This run uses the IHP SG13G2 PDK with a modified .lib file. The gates' delay, capacitance and power values were changed, so the results differ from those of the original IHP SG13G2. The other PDK files (.lef, .gds, wire RC) are unchanged.

## config.mk

```make
export PLATFORM = ihp-sg13g2
export DESIGN_NAME = shift_sequencer
export DESIGN_NICKNAME = d
export VERILOG_FILES = /design/src/rtl/shift_pkg.sv /design/src/rtl/shift_step.sv /design/src/rtl/shift_sequencer.sv
export SDC_FILE = /design/constraint.sdc
export NUM_CORES = 1
export LEC_CHECK = 0
export BUFFER_PORTS_ARGS = -buffer_cell sg13g2_buf_2
export CAP_MARGIN = 5
export CORE_AREA = 18 18 81 84
export DETAILED_ROUTE_END_ITERATION = 10
export DIE_AREA = 0 0 99 102
export GPL_ROUTABILITY_DRIVEN = 0
export LIB_FILES = /design/modified/sg13g2_stdcell_typ_1p20V_25C.lib
export PLACE_DENSITY = 0.8
export SYNTH_ARGS = -nofsm -noshare
export SYNTH_HDL_FRONTEND = slang
export SYNTH_SLANG_ARGS = --single-unit
```

## constraint.sdc

```tcl
create_clock -name clk -period 2.02 [get_ports clk]
set_input_delay 0.101 -clock clk [delete_from_list [all_inputs] [get_ports clk]]
set_output_delay 0.101 -clock clk [all_outputs]
set_load 0.005 [all_outputs]
```

## src/rtl/shift_pkg.sv

```systemverilog
// Shared types and helpers for the shift sequencer.
//   shift_state_t : sequencer FSM encoding
//   sat_amount()  : clamps a requested step count to the data width
package shift_pkg;

    typedef enum logic [1:0] {
        IDLE  = 2'd0,
        SHIFT = 2'd1,
        DONE  = 2'd2
    } shift_state_t;

    // Shifting an (n+1)-bit word by more than n+1 steps gives the same
    // result as shifting by exactly n+1, so the count is clamped there.
    function automatic int unsigned sat_amount(input int unsigned amount,
                                               input int unsigned n);
        return (amount > n + 1) ? n + 1 : amount;
    endfunction

endpackage

```

## src/rtl/shift_step.sv

```systemverilog
// One-bit logical right shift with an explicit fill bit. Purely combinational.
// Ports:
//   din  [N:0]  word to shift
//   fill        bit placed into the MSB
//   dout [N:0]  {fill, din[N:1]}
module shift_step #(
    parameter int N = 7
) (
    input  logic [N:0] din,
    input  logic       fill,
    output logic [N:0] dout
);

    assign dout = {fill, din[N:1]};

endmodule

```

## src/rtl/shift_sequencer.sv

```systemverilog
// Multi-step logical/arithmetic right shifter built from a single one-bit
// shift stage, applied once per clock. Start/done handshake.
// Ports:
//   clk, reset        rising-edge clock, async active-high reset
//   start             request, only sampled in IDLE
//   din, amount,arith operands, captured with start
//   busy              high while SHIFT or DONE
//   done              one-cycle pulse when dout is valid
//   dout              result, held until the next completion
//   sout              bit shifted out by the most recent step
//
// state | meaning
// ------+---------------------------------------------
// IDLE  | waiting for start
// SHIFT | one shift step per cycle, counter decrements
// DONE  | done pulse, dout valid, back to IDLE next
module shift_sequencer
    import shift_pkg::*;
#(
    parameter int N  = 7,
    parameter int AW = $clog2(N + 2)
) (
    input  logic          clk,
    input  logic          reset,
    input  logic          start,
    input  logic [N:0]    din,
    input  logic [AW-1:0] amount,
    input  logic          arith,
    output logic          busy,
    output logic          done,
    output logic [N:0]    dout,
    output logic          sout
);

    shift_state_t  state, state_next;
    logic [N:0]    work, work_next;
    logic [AW-1:0] cnt, cnt_next;
    logic          fill, fill_next;
    logic          sout_next;
    logic [N:0]    dout_next;
    logic [N:0]    step_out;
    logic [AW-1:0] amt_sat;

    assign amt_sat = AW'(sat_amount(32'(amount), N));

    shift_step #(.N(N)) u_step (
        .din  (work),
        .fill (fill),
        .dout (step_out)
    );

    always_ff @(posedge clk or posedge reset) begin
        if (reset) begin
            state <= IDLE;
            work  <= '0;
            cnt   <= '0;
            fill  <= 1'b0;
            sout  <= 1'b0;
            dout  <= '0;
        end else begin
            state <= state_next;
            work  <= work_next;
            cnt   <= cnt_next;
            fill  <= fill_next;
            sout  <= sout_next;
            dout  <= dout_next;
        end
    end

    always_comb begin
        state_next = state;
        work_next  = work;
        cnt_next   = cnt;
        fill_next  = fill;
        sout_next  = sout;
        dout_next  = dout;

        case (state)
            IDLE: begin
                if (start) begin
                    work_next = din;
                    cnt_next  = amt_sat;
                    // Only the fill value matters later, so arith and the
                    // sign bit are folded together at capture time.
                    fill_next = arith & din[N];
                    state_next = (amt_sat == '0) ? DONE : SHIFT;
                end
            end
            SHIFT: begin
                work_next = step_out;
                sout_next = work[0];
                cnt_next  = cnt - AW'(1);
                if (cnt == AW'(1)) begin
                    state_next = DONE;
                end
            end
            DONE: begin
                state_next = IDLE;
            end
            default: begin
                state_next = IDLE;
            end
        endcase

        // dout loads on the edge that enters DONE so it is valid together
        // with the done pulse, including the zero-step path from IDLE.
        if (state_next == DONE && state != DONE) begin
            dout_next = work_next;
        end
    end

    assign busy = (state == SHIFT) || (state == DONE);
    assign done = (state == DONE);

endmodule

```

## ihp-sg13g2_excerpts/config.mk

```make
# Excerpt of ihp-sg13g2/config.mk
# The design's config.mk overrides what is set with ?=.
export DONT_USE_CELLS += \
sg13g2_lgcp_1 \
sg13g2_sighold \
sg13g2_slgcp_1 \
sg13g2_dfrbp_2
export IO_PLACER_V ?= Metal2
export IO_PLACER_H ?= Metal3
export CORE_MARGIN ?= 17.5
export PLACE_DENSITY ?= 0.65
export MIN_ROUTING_LAYER    ?= Metal2
export MAX_ROUTING_LAYER    ?= Metal5
```

## ihp-sg13g2_excerpts/tech.lef

```lef
# Excerpt of ihp-sg13g2/lef/sg13g2_tech.lef
LAYER Metal1
  TYPE ROUTING ;
  DIRECTION HORIZONTAL ;
  PITCH 0.42 ;
  WIDTH 0.16 ;
END Metal1
LAYER Metal2
  TYPE ROUTING ;
  DIRECTION VERTICAL ;
  PITCH 0.48 ;
  WIDTH 0.20 ;
END Metal2
LAYER Metal3
  TYPE ROUTING ;
  DIRECTION HORIZONTAL ;
  PITCH 0.42 ;
  WIDTH 0.20 ;
END Metal3
LAYER Metal4
  TYPE ROUTING ;
  DIRECTION VERTICAL ;
  PITCH 0.48 ;
  WIDTH 0.20 ;
END Metal4
LAYER Metal5
  TYPE ROUTING ;
  DIRECTION HORIZONTAL ;
  PITCH 0.42 ;
  WIDTH 0.20 ;
END Metal5
# Excerpt of ihp-sg13g2/lef/sg13g2_stdcell.lef
SITE CoreSite
  CLASS CORE ;
  SIZE 0.48 BY 3.78 ;
END CoreSite
```

## ihp-sg13g2_excerpts/setRC.tcl

```tcl
# Excerpt of ihp-sg13g2/setRC.tcl
# Resistance in kohm and capacitance in pF, per um of wire. Final timing uses extracted values instead.
set_layer_rc -layer Metal2 -resistance 2.53519E-03 -capacitance 1.69121E-04
set_layer_rc -layer Metal3 -resistance 1.54329E-03 -capacitance 1.82832E-04
set_layer_rc -layer Metal4 -resistance 6.31424E-04 -capacitance 1.66454E-04
set_layer_rc -layer Metal5 -resistance 6.84051E-04 -capacitance 8.57431E-05
set_wire_rc -signal -resistance 2.07259E-03 -capacitance 1.73072E-04
set_wire_rc -clock -resistance 2.48603E-03 -capacitance 1.44812E-04
```

## ihp-sg13g2_excerpts/modified/cells.lib

```liberty
/* modified .lib (not the original values) */
/* Excerpt of the modified library that the flow read. Cells: for some kinds of gate, the type with
   the most total area after synthesis. It also covers part of the worst setup path after layout.
   Delay tables are given for some arcs of that path, cut to the rows and columns near its slews and
   loads. Where several tables fit an arc's edges, the slowest sets its delay; tables that set no
   delay on this path are left out. The other tables are samples, cut to their first index points.
   Other cells, attributes and tables are omitted. */
/* /design/modified/sg13g2_stdcell_typ_1p20V_25C.lib (modified) */
library (sg13g2_stdcell_typ_1p20V_25C) {
  delay_model : table_lookup;
  capacitive_load_unit (1,pf);
  leakage_power_unit : "1pW";
  time_unit : "1ns";
  voltage_unit : "1V";
  nom_voltage : 1.2;
  power_lut_template (POWER_7x7ds1) {
    variable_1 : input_transition_time;
    variable_2 : total_output_net_capacitance;
  }
  lu_table_template (TIMING_DELAY_7x7ds1) {
    variable_1 : input_net_transition;
    variable_2 : total_output_net_capacitance;
  }
  power_lut_template (passive_POWER_7x1ds1) {
    variable_1 : input_transition_time;
  }
  cell (sg13g2_a221oi_1) {
    area : 14.5152;
    cell_leakage_power : 325.183;
    pin (Y) {
      direction : "output";
      function : "!((A1*A2)+(B1*B2)+C1)";
    }
    pin (A1) {
      direction : "input";
      capacitance : 0.00326321;
    }
    pin (A2) {
      direction : "input";
      capacitance : 0.00330272;
    }
    pin (B1) {
      direction : "input";
      capacitance : 0.00321698;
    }
    pin (B2) {
      direction : "input";
      capacitance : 0.00332265;
    }
    pin (C1) {
      direction : "input";
      capacitance : 0.00314149;
    }
  }
  cell (sg13g2_a22oi_1) {
    area : 10.8486;
    pin (Y) {
      direction : "output";
      function : "!((A1*A2)+(B1*B2))";
      timing () {
        related_pin : "A2";
        timing_sense : negative_unate;
        timing_type : combinational;
        when : "(A1 * B1)";
        cell_fall (TIMING_DELAY_7x7ds1) {
          index_1 ("0.0186, 0.0966, 0.174");
          index_2 ("0.001, 0.0234");
          values ( \
            "0.0498338, 0.147653", \
            "0.0809282, 0.186105", \
            "0.102082, 0.219744" \
          );
        }
      }
    }
    pin (A1) {
      direction : "input";
      capacitance : 0.00341397;
    }
    pin (A2) {
      direction : "input";
      capacitance : 0.00340526;
    }
    pin (B1) {
      direction : "input";
      capacitance : 0.00334166;
    }
    pin (B2) {
      direction : "input";
      capacitance : 0.00331693;
    }
  }
  cell (sg13g2_buf_1) {
    area : 7.2576;
    pin (X) {
      direction : "output";
      function : "A";
      timing () {
        related_pin : "A";
        timing_sense : positive_unate;
        timing_type : combinational;
        cell_fall (TIMING_DELAY_7x7ds1) {
          index_1 ("0.0186, 0.0966, 0.174");
          index_2 ("0.001, 0.0234, 0.039");
          values ( \
            "0.0669268, 0.137022, 0.181323", \
            "0.108561, 0.180513, 0.224898", \
            "0.133885, 0.207599, 0.252123" \
          );
        }
      }
    }
    pin (A) {
      direction : "input";
      capacitance : 0.00185598;
    }
  }
  cell (sg13g2_buf_8) {
    area : 23.5872;
    cell_leakage_power : 1232.99;
    pin (X) {
      direction : "output";
      function : "A";
    }
    pin (A) {
      direction : "input";
      capacitance : 0.00702394;
    }
  }
  cell (sg13g2_dfrbpq_1) {
    area : 48.9888;
    cell_leakage_power : 1215.03;
    pin (Q) {
      direction : "output";
      function : "IQ";
      timing () {
        related_pin : "CLK";
        timing_sense : non_unate;
        timing_type : rising_edge;
        cell_fall (TIMING_DELAY_7x7ds1) {
          index_1 ("0.0186, 0.0966, 0.174");
          index_2 ("0.001, 0.0234");
          values ( \
            "0.199028, 0.269762", \
            "0.247543, 0.31844", \
            "0.280158, 0.351018" \
          );
        }
      }
    }
    pin (CLK) {
      direction : "input";
      capacitance : 0.00204956;
      internal_power () {
        rise_power (passive_POWER_7x1ds1) {
          index_1 ("0.0186, 0.0966, 0.174");
          values ( \
            "0.0128143, 0.0123662, 0.0123968" \
          );
        }
      }
    }
    pin (D) {
      direction : "input";
      capacitance : 0.00105052;
    }
    pin (RESET_B) {
      direction : "input";
      capacitance : 0.00376413;
    }
    ff (IQ,IQN) {
      clear : "RESET_B'";
      clocked_on : "CLK";
      next_state : "D";
    }
  }
  cell (sg13g2_inv_1) {
    area : 5.4432;
    cell_leakage_power : 87.5744;
    pin (Y) {
      direction : "output";
      function : "!(A)";
      timing () {
        related_pin : "A";
        timing_sense : negative_unate;
        timing_type : combinational;
        cell_rise (TIMING_DELAY_7x7ds1) {
          index_1 ("0.0186, 0.0966, 0.174");
          index_2 ("0.001, 0.0234, 0.039");
          values ( \
            "0.0189195, 0.0781051, 0.117886", \
            "0.0366467, 0.117189, 0.158555", \
            "0.0455026, 0.148148, 0.194338" \
          );
        }
      }
    }
    pin (A) {
      direction : "input";
      capacitance : 0.00298215;
    }
  }
  cell (sg13g2_mux2_1) {
    area : 18.144;
    cell_leakage_power : 492.678;
    pin (X) {
      direction : "output";
      function : "(!S*A0)+(S*A1)";
      timing () {
        related_pin : "A0";
        timing_sense : positive_unate;
        timing_type : combinational;
        cell_rise (TIMING_DELAY_7x7ds1) {
          index_1 ("0.0186, 0.0966, 0.174");
          index_2 ("0.001, 0.0234, 0.039");
          values ( \
            "0.080873, 0.153164, 0.198604", \
            "0.117227, 0.189858, 0.235397", \
            "0.141965, 0.215511, 0.261196" \
          );
        }
      }
      internal_power () {
        related_pin : "S";
        rise_power (POWER_7x7ds1) {
          index_1 ("0.0186, 0.0966, 0.174");
          index_2 ("0.001, 0.0234");
          values ( \
            "0.00835063, 0.00870078", \
            "0.0082666, 0.00859899", \
            "0.00823789, 0.00850515" \
          );
        }
      }
    }
    pin (A0) {
      direction : "input";
      capacitance : 0.00216883;
    }
    pin (A1) {
      direction : "input";
      capacitance : 0.00225;
    }
    pin (S) {
      direction : "input";
      capacitance : 0.00393924;
    }
  }
  cell (sg13g2_nand2b_1) {
    area : 9.072;
    cell_leakage_power : 243.088;
    pin (Y) {
      direction : "output";
      function : "!(!A_N*B)";
    }
    pin (A_N) {
      direction : "input";
      capacitance : 0.00172648;
    }
    pin (B) {
      direction : "input";
      capacitance : 0.00232953;
    }
  }
  cell (sg13g2_nand2b_2) {
    area : 14.5152;
    pin (Y) {
      direction : "output";
      function : "!(!A_N*B)";
      timing () {
        related_pin : "A_N";
        timing_sense : positive_unate;
        timing_type : combinational;
        cell_fall (TIMING_DELAY_7x7ds1) {
          index_1 ("0.0186, 0.0966");
          index_2 ("0.001, 0.0468, 0.078");
          values ( \
            "0.0842136, 0.188233, 0.254974", \
            "0.122387, 0.226631, 0.293458" \
          );
        }
      }
    }
    pin (A_N) {
      direction : "input";
      capacitance : 0.00169375;
    }
    pin (B) {
      direction : "input";
      capacitance : 0.00432406;
    }
  }
  cell (sg13g2_nor2_1) {
    area : 7.2576;
    cell_leakage_power : 195.699;
    pin (Y) {
      direction : "output";
      function : "!(A+B)";
      internal_power () {
        related_pin : "B";
        rise_power (POWER_7x7ds1) {
          index_1 ("0.0186, 0.0966");
          index_2 ("0.001, 0.0234, 0.039");
          values ( \
            "0.00227585, 0.00270153, 0.00270408", \
            "0.00219086, 0.00244346, 0.00247965" \
          );
        }
      }
    }
    pin (A) {
      direction : "input";
      capacitance : 0.00270621;
    }
    pin (B) {
      direction : "input";
      capacitance : 0.00259796;
    }
  }
  cell (sg13g2_nor4_1) {
    area : 10.8864;
    pin (Y) {
      direction : "output";
      function : "!(A+B+C+D)";
      timing () {
        related_pin : "D";
        timing_sense : negative_unate;
        timing_type : combinational;
        cell_rise (TIMING_DELAY_7x7ds1) {
          index_1 ("0.0186, 0.0966, 0.174");
          index_2 ("0.001, 0.0234");
          values ( \
            "0.0662926, 0.316836", \
            "0.0890386, 0.340529", \
            "0.106705, 0.365734" \
          );
        }
      }
    }
    pin (A) {
      direction : "input";
      capacitance : 0.00265821;
    }
    pin (B) {
      direction : "input";
      capacitance : 0.00267267;
    }
    pin (C) {
      direction : "input";
      capacitance : 0.00264537;
    }
    pin (D) {
      direction : "input";
      capacitance : 0.00252101;
    }
  }
  cell (sg13g2_o21ai_1) {
    area : 9.072;
    cell_leakage_power : 177.296;
    pin (Y) {
      direction : "output";
      function : "!((A1+A2)*B1)";
      timing () {
        related_pin : "A1";
        timing_sense : negative_unate;
        timing_type : combinational;
        cell_rise (TIMING_DELAY_7x7ds1) {
          index_1 ("0.0186, 0.0966");
          index_2 ("0.001, 0.0234, 0.039");
          values ( \
            "0.0608258, 0.203501, 0.301195", \
            "0.086767, 0.232989, 0.330942" \
          );
        }
      }
    }
    pin (A1) {
      direction : "input";
      capacitance : 0.00259609;
    }
    pin (A2) {
      direction : "input";
      capacitance : 0.00257226;
    }
    pin (B1) {
      direction : "input";
      capacitance : 0.00247142;
    }
  }
  cell (sg13g2_or2_1) {
    area : 9.072;
    cell_leakage_power : 144.768;
    pin (X) {
      direction : "output";
      function : "(A+B)";
      timing () {
        related_pin : "A";
        timing_sense : positive_unate;
        timing_type : combinational;
        cell_rise (TIMING_DELAY_7x7ds1) {
          index_1 ("0.0186, 0.0966, 0.174");
          index_2 ("0.001, 0.0234, 0.039");
          values ( \
            "0.0434024, 0.0942026, 0.127646", \
            "0.0720184, 0.123222, 0.156706", \
            "0.0904727, 0.142345, 0.175798" \
          );
        }
      }
    }
    pin (A) {
      direction : "input";
      capacitance : 0.00192563;
    }
    pin (B) {
      direction : "input";
      capacitance : 0.00179175;
    }
  }
}
```

Results with the modified .lib:
Word-level counts from Yosys, hierarchy flattened --
Index checks and enable logic that the tools add are counted.
Word-level totals: word-level logic and storage cells 31, output and inout bits 11, bits of input ports 16, register bits 24
Operators by class: reduce and logical (&&, ||, !) cells 7, bitwise logic cells 1, magnitude comparators 1, eq/ne operators 6, add/sub/neg operators 1, multiplexer cells 9
Operators by type and width (count):
- case mux 8 bit (2 select lines) | 1
- 2-to-1 mux 4 bit | 2
- 2-to-1 mux 8 bit | 1
- case mux 4 bit (2 select lines) | 1
- 2-to-1 mux 2 bit | 3
- == test 2 bit, second input constant | 2
- == test 4 x 1 -> 1 bit, second input constant | 1
- > comparator 4 bit, second input constant | 1
- zero test 4 bit | 1
- != test 2 bit, second input constant | 2
- case mux 2 bit (2 select lines) | 1
- AND reduction 2 bit | 2
- subtractor 4 x 1 -> 4 bit, second input constant | 1
- == test 2 x 1 -> 1 bit, second input constant | 1
- zero test 2 bit | 1
- nonzero test 2 bit | 1
- bitwise AND 1 bit | 1
- logical AND 1 bit | 1
- logical OR 1 bit | 1

Logic depth before layout (Yosys ltp) --
depth in word-level cells 8, mapped depth 6, mapped depth without buffers 4

By module --
A second synthesis with hierarchy kept.
Second synthesis, totals: cells, all modules 121, area, all modules 2144.5 sq um
By module, submodules not included:
- shift_sequencer | instances 1, cells an instance 113, area each 2086.5 sq um, sequential area each 1175.7 sq um
- shift_step | instances 1, cells an instance 8, area each 58.1 sq um, sequential area each 0.0 sq um

Least setup slack after synthesis --
No wires, ideal clock.
path kind reg-to-reg, from register state[0], to register dout[0], arrival time 0.914 ns, path buffers 2, clock period less this slack 1.072 ns, data required time 1.863 ns, setup time 0.157 ns, slack 0.948 ns, cell stages (with the launch flop) 7, cell sequence dfrbpq_1 -> nor2b_2 -> buf_8 -> nor2b_2 -> a22oi_1 -> buf_4 -> mux2_1
Between the ends: cells in the longest elaborated chain, start to end 4, elaborated cells on any way between the ends 9, classes of those cells 3 x eq/ne; 4 x mux; 2 x reduce/logical
RTL lines:
- start: declaration | line shift_sequencer.sv:35 | shift_state_t state, state_next;
- start signal: assignment | line shift_sequencer.sv:61 | state <= state_next;
- == test 2 x 1 -> 1 bit (tied with other cells) | line shift_sequencer.sv:78 | case (state)
- case mux 2 bit (2 select lines) | line shift_sequencer.sv:78
- == test 2 bit | line shift_sequencer.sv:107 | if (state_next == DONE && state != DONE) begin
- logical AND 1 bit | line shift_sequencer.sv:107
- end signal: assignment | line shift_sequencer.sv:66 | dout <= dout_next;
- end: declaration | line shift_sequencer.sv:31 | output logic [N:0] dout,
Several ways; a longest one is shown, not always the timed one. A chain may end at the register's enable or synchronous reset.

Worst setup path in the final report --
from register state[1], to register cnt[3]
Between the ends: cells in the longest elaborated chain, start to end 3, elaborated cells on any way between the ends 6, classes of those cells 2 x eq/ne; 1 x mux; 3 x reduce/logical
RTL lines:
- == test 2 x 1 -> 1 bit / zero test 2 bit (equally long branches) | line shift_sequencer.sv:78
- nonzero test 2 bit (no source line) / != test 2 bit (equally long branches)
- AND reduction 2 bit (no source line)
- end signal: assignment | line shift_sequencer.sv:63 | cnt <= cnt_next;
- end: declaration | line shift_sequencer.sv:37 | logic [AW-1:0] cnt, cnt_next;
Several ways; a longest one is shown, not always the timed one.

Cells and area after synthesis, for the excerpt's cell types --
Cells by type:
- dfrbpq_1 | count 24, area 1175.7 sq um
- nor2_1 | count 21, area 152.4 sq um
- mux2_1 | count 8, area 145.2 sq um
- a221oi_1 | count 9, area 130.6 sq um
- o21ai_1 | count 9, area 81.6 sq um
- inv_1 | count 13, area 70.8 sq um
- buf_8 | count 2, area 47.2 sq um
- nor4_1 | count 3, area 32.7 sq um
- a22oi_1 | count 2, area 21.7 sq um
- nand2b_1 | count 2, area 18.1 sq um
- or2_1 | count 2, area 18.1 sq um
- nand2b_2 | count 1, area 14.5 sq um
- types not in the excerpt (10) | count 17, area 177.8 sq um
- all cells | count 113, area 2086.5 sq um

Cell delays on the worst setup path of the routed design --
Extracted parasitics: loads include the wires, and delays are computed at the effective capacitance, not at the whole load.
Launch: path kind reg-to-reg, clock arrival at the launching flip-flop 0.2350 ns
Arc by arc:
- dfrbpq_1 | pins CLK -> Q, edges rise -> fall, wire delay to the input 0.0000 ns, input transition 0.0664 ns, fanout 3, load capacitance 0.0102 pF, arc delay 0.2578 ns
- buf_1 | pins A -> X, edges fall -> fall, wire delay to the input 0.0000 ns, input transition 0.0514 ns, fanout 7, load capacitance 0.0211 pF, arc delay 0.1480 ns
- nand2b_2 | pins A_N -> Y, edges fall -> fall, wire delay to the input 0.0002 ns, input transition 0.0937 ns, fanout 8, load capacitance 0.0394 pF, arc delay 0.2081 ns
- buf_1 | pins A -> X, edges fall -> fall, wire delay to the input 0.0001 ns, input transition 0.1523 ns, fanout 8, load capacitance 0.0314 pF, arc delay 0.2225 ns
- nor4_1 | pins D -> Y, edges fall -> rise, wire delay to the input 0.0003 ns, input transition 0.1316 ns, fanout 2, load capacitance 0.0079 pF, arc delay 0.1755 ns
- a21o_1 | pins A2 -> X, edges rise -> rise, wire delay to the input 0.0000 ns, input transition 0.1881 ns, fanout 1, load capacitance 0.0049 pF, arc delay 0.1629 ns
- a22oi_1 | pins A2 -> Y, edges rise -> fall, wire delay to the input 0.0000 ns, input transition 0.0388 ns, fanout 1, load capacitance 0.0021 pF, arc delay 0.0626 ns
At the end point: arrival time 1.4732 ns, data required time 2.1111 ns, slack 0.6379 ns

Results with the modified .lib:
==> run metrics <==
WL Metal3=1524 um; Worst Path Class, Setup=reg2reg; chip width=99 um; worst skew pair latency=0.24 ns; # IOs=27; max-cap viol count=0; HP Class=in2reg; H-tree depth=2; Hold Fails Final Rpt=0; Clock transition at path regs=0.07 ns; status=finished, final reports clean; number of CTS-inserted buffers=5; tap cells=0; first-pass GRT wire length=5990 um; Slew @ Worst Pin=0.2464 ns; Area contributors post-synth=dfrbpq_1, nor2_1, mux2_1; Fillers=228; nets@finish=165; CP max stage delay=0.26 ns; mux cell area share after synthesis=0.06957; Antenna Nets Post-Route=0; crit path launch type=flip-flop; wl on Metal2=2086 um; Max Clock Skew=0.004428 ns; total power=1.748 mW; CP max FO=8; power density cells=747.3 mW/mm^2; Synth Area per Inst=18.47 um^2; ordered list of cells on the worst path=buf_1 -> nand2b_2 -> buf_1 -> nor4_1 -> a21o_1 -> a22oi_1; Max VDD drop=4.767 mV; Core ar.=0.004010 mm^2; Port-buffer cells=26; cell taking the most area after synthesis=dfrbpq_1; max-fanout violation count=0; most frequent cell after synthesis=dfrbpq_1; vias=882; vias per inst=6.000; XOR/XNOR Fraction of Synth Area=0; share of cells above drive strength 1=0.2313; antenna violations before repair=0; Pre-antenna DRT Iters=4; Tmin final=1.382 ns; Yosys reg bits=24; slowest CP cell=dfrbpq_1; Max Fclk=723.5 MHz; post-synth top area share=0.5635; number of global-route vias before repair=915; area occupied by multi-input gates=745.7 um^2; post-cts resize count=0; fin crit share=0.6842; Cell variety after synth=22; Slew HR=0.9017; Seq. cell area=0.001176 mm^2; WP data required=2.11 ns; Finished Cell Area=0.002339 mm^2; Syn Nets=129; Yosys Warn Count=1; CP Capture Type=flip-flop; TritonCTS clock tree=built; Post-Synthesis Cells=113; largest net degree at the start of global routing=9; Initial Utilization=0.5204; dpl hpwl=3003 um; Main synth FF type=dfrbpq_1; DR iter-0 viols=98; Final Max Slew Viols=0; Post-synth top cells=dfrbpq_1, nor2_1, inv_1; Inserted Diodes=0; gr usage total=0.05538; TNS Setup=0 ns; Final Setup Violations=0; Die Span Y=102 um; CTS root buffer=buf_2; Metal4 routed WL=79 um; RSZ-0062 raised after global routing=false; Core Rows=17; routed wire length=3691 um; complex-gate fraction of the synthesized area=0.1313; GR Overflow Total=0; leakage power=224.4 nW; most used cell, CP=buf_1; Die ar.=0.01010 mm^2; Synth Cell Area=0.002087 mm^2; sequential fraction of the synthesis area=0.5635; simple-gate share of the synthesized area=0.1565; flop-to-flop setup slack=0.64 ns; Post-CTS Setup Inserts=0; DRC=0; drt wl/cell=25.11 um; area delta synth->final=12.09%; Hold Buf Count CTS=0; Critical Path AT=1.47 ns; largest family of logic cells by synthesized area=simple AND/OR/NAND/NOR gates; clk sinks=24; CTS Buffer Depth=2; placed instance area=0.002293 mm^2
==> critical path, delay by kind of cell, from the launching register on <==
| family | cells | cell delay, ns |
|---|---|---|
| AOI/OAI and AO/OA | 2 | 0.22 |
| buffers and inverters | 2 | 0.37 |
| DFF | 1 | 0.26 |
| and+or+nand+nor | 2 | 0.39 |
==> area by class of cell <==
type / instances / area share
inverters: 13 / 0.03026
repair buffers: 35 / 0.1288
clock buffers: 5 / 0.01939
multi-input cells: 70 / 0.3189
flip-flops and latches: 24 / 0.5027
==> worst paths after layout <==
kind / start / to / cells after the start
hold / removal: arith / fill / 3
setup / recovery: state[1] / cnt[3] / 6
min in group asynchronous: reset / work[4] / 2
setup reg to reg: state[1] / cnt[3] / 6
max in group asynchronous: reset / cnt[3] / 4
hold reg to reg: sout / sout / 2
==> placed cells by master, fill, tap and decap left out, drive strengths merged <==
| cell type | instances |
|---|---|
| buf | 40 |
| dfrbpq | 24 |
| nor2 | 21 |
| inv | 13 |
| o21ai | 9 |
| a221oi | 9 |
| mux2 | 8 |
| nor2b | 4 |
| nor4 | 3 |
| a21oi | 3 |
| nand2b | 3 |
| or2 | 2 |
| a22oi | 2 |
| nor3 | 2 |
| nand2 | 1 |
| a21o | 1 |
| nand3b | 1 |
| nand3 | 1 |
==> state kept, by name (all words and copies together) (netlist names) <==
name   count
fill       1
cnt        4
work       8
dout       8
sout       1
state      2
==> power by group <==
part           switching, mW  total (mW)  internal, mW
Clock                 0.0751       0.107        0.0318
Combinational          0.255       0.457         0.202
Sequential            0.0835        1.18          1.10
Total                  0.413        1.75          1.33
==> layer usage <==
metal   up-vias  global-route usage  part of all wire
Metal5        -                   0                 0
Metal4        0                   0             0.021
Metal3       18             0.07841              0.41
Metal2      386              0.1504              0.57
Metal1      478                   -                 -
==> cell families (layout without fill, tap and decap cells) <==
| logic type | count (synthesis) | in the layout |
|---|---|---|
| flip-flops | 24 | 24 |
| multiplexers | 8 | 8 |
| AND/OR/NAND/NOR | 38 | 38 |
| buffers and inverters | 19 | 53 |
| AO/OA/AOI/OAI | 24 | 24 |
==> stage by stage <==
stage / std cells / hold slack (ns) / util / worst slack, ns
floorplan: 113 / 0.2022 / - / 0.9484
global placement: 142 / 0.3019 / 0.5719 / 0.6906
detailed placement: 142 / 0.3187 / 0.5719 / 0.6630
CTS: 147 / 0.05227 / 0.5833 / 0.6383
global route: 147 / 0.02853 / 0.5833 / 0.4948
finish: 147 / 0.06705 / 0.5833 / 0.6379
Power figures use the tool's default switching activity.
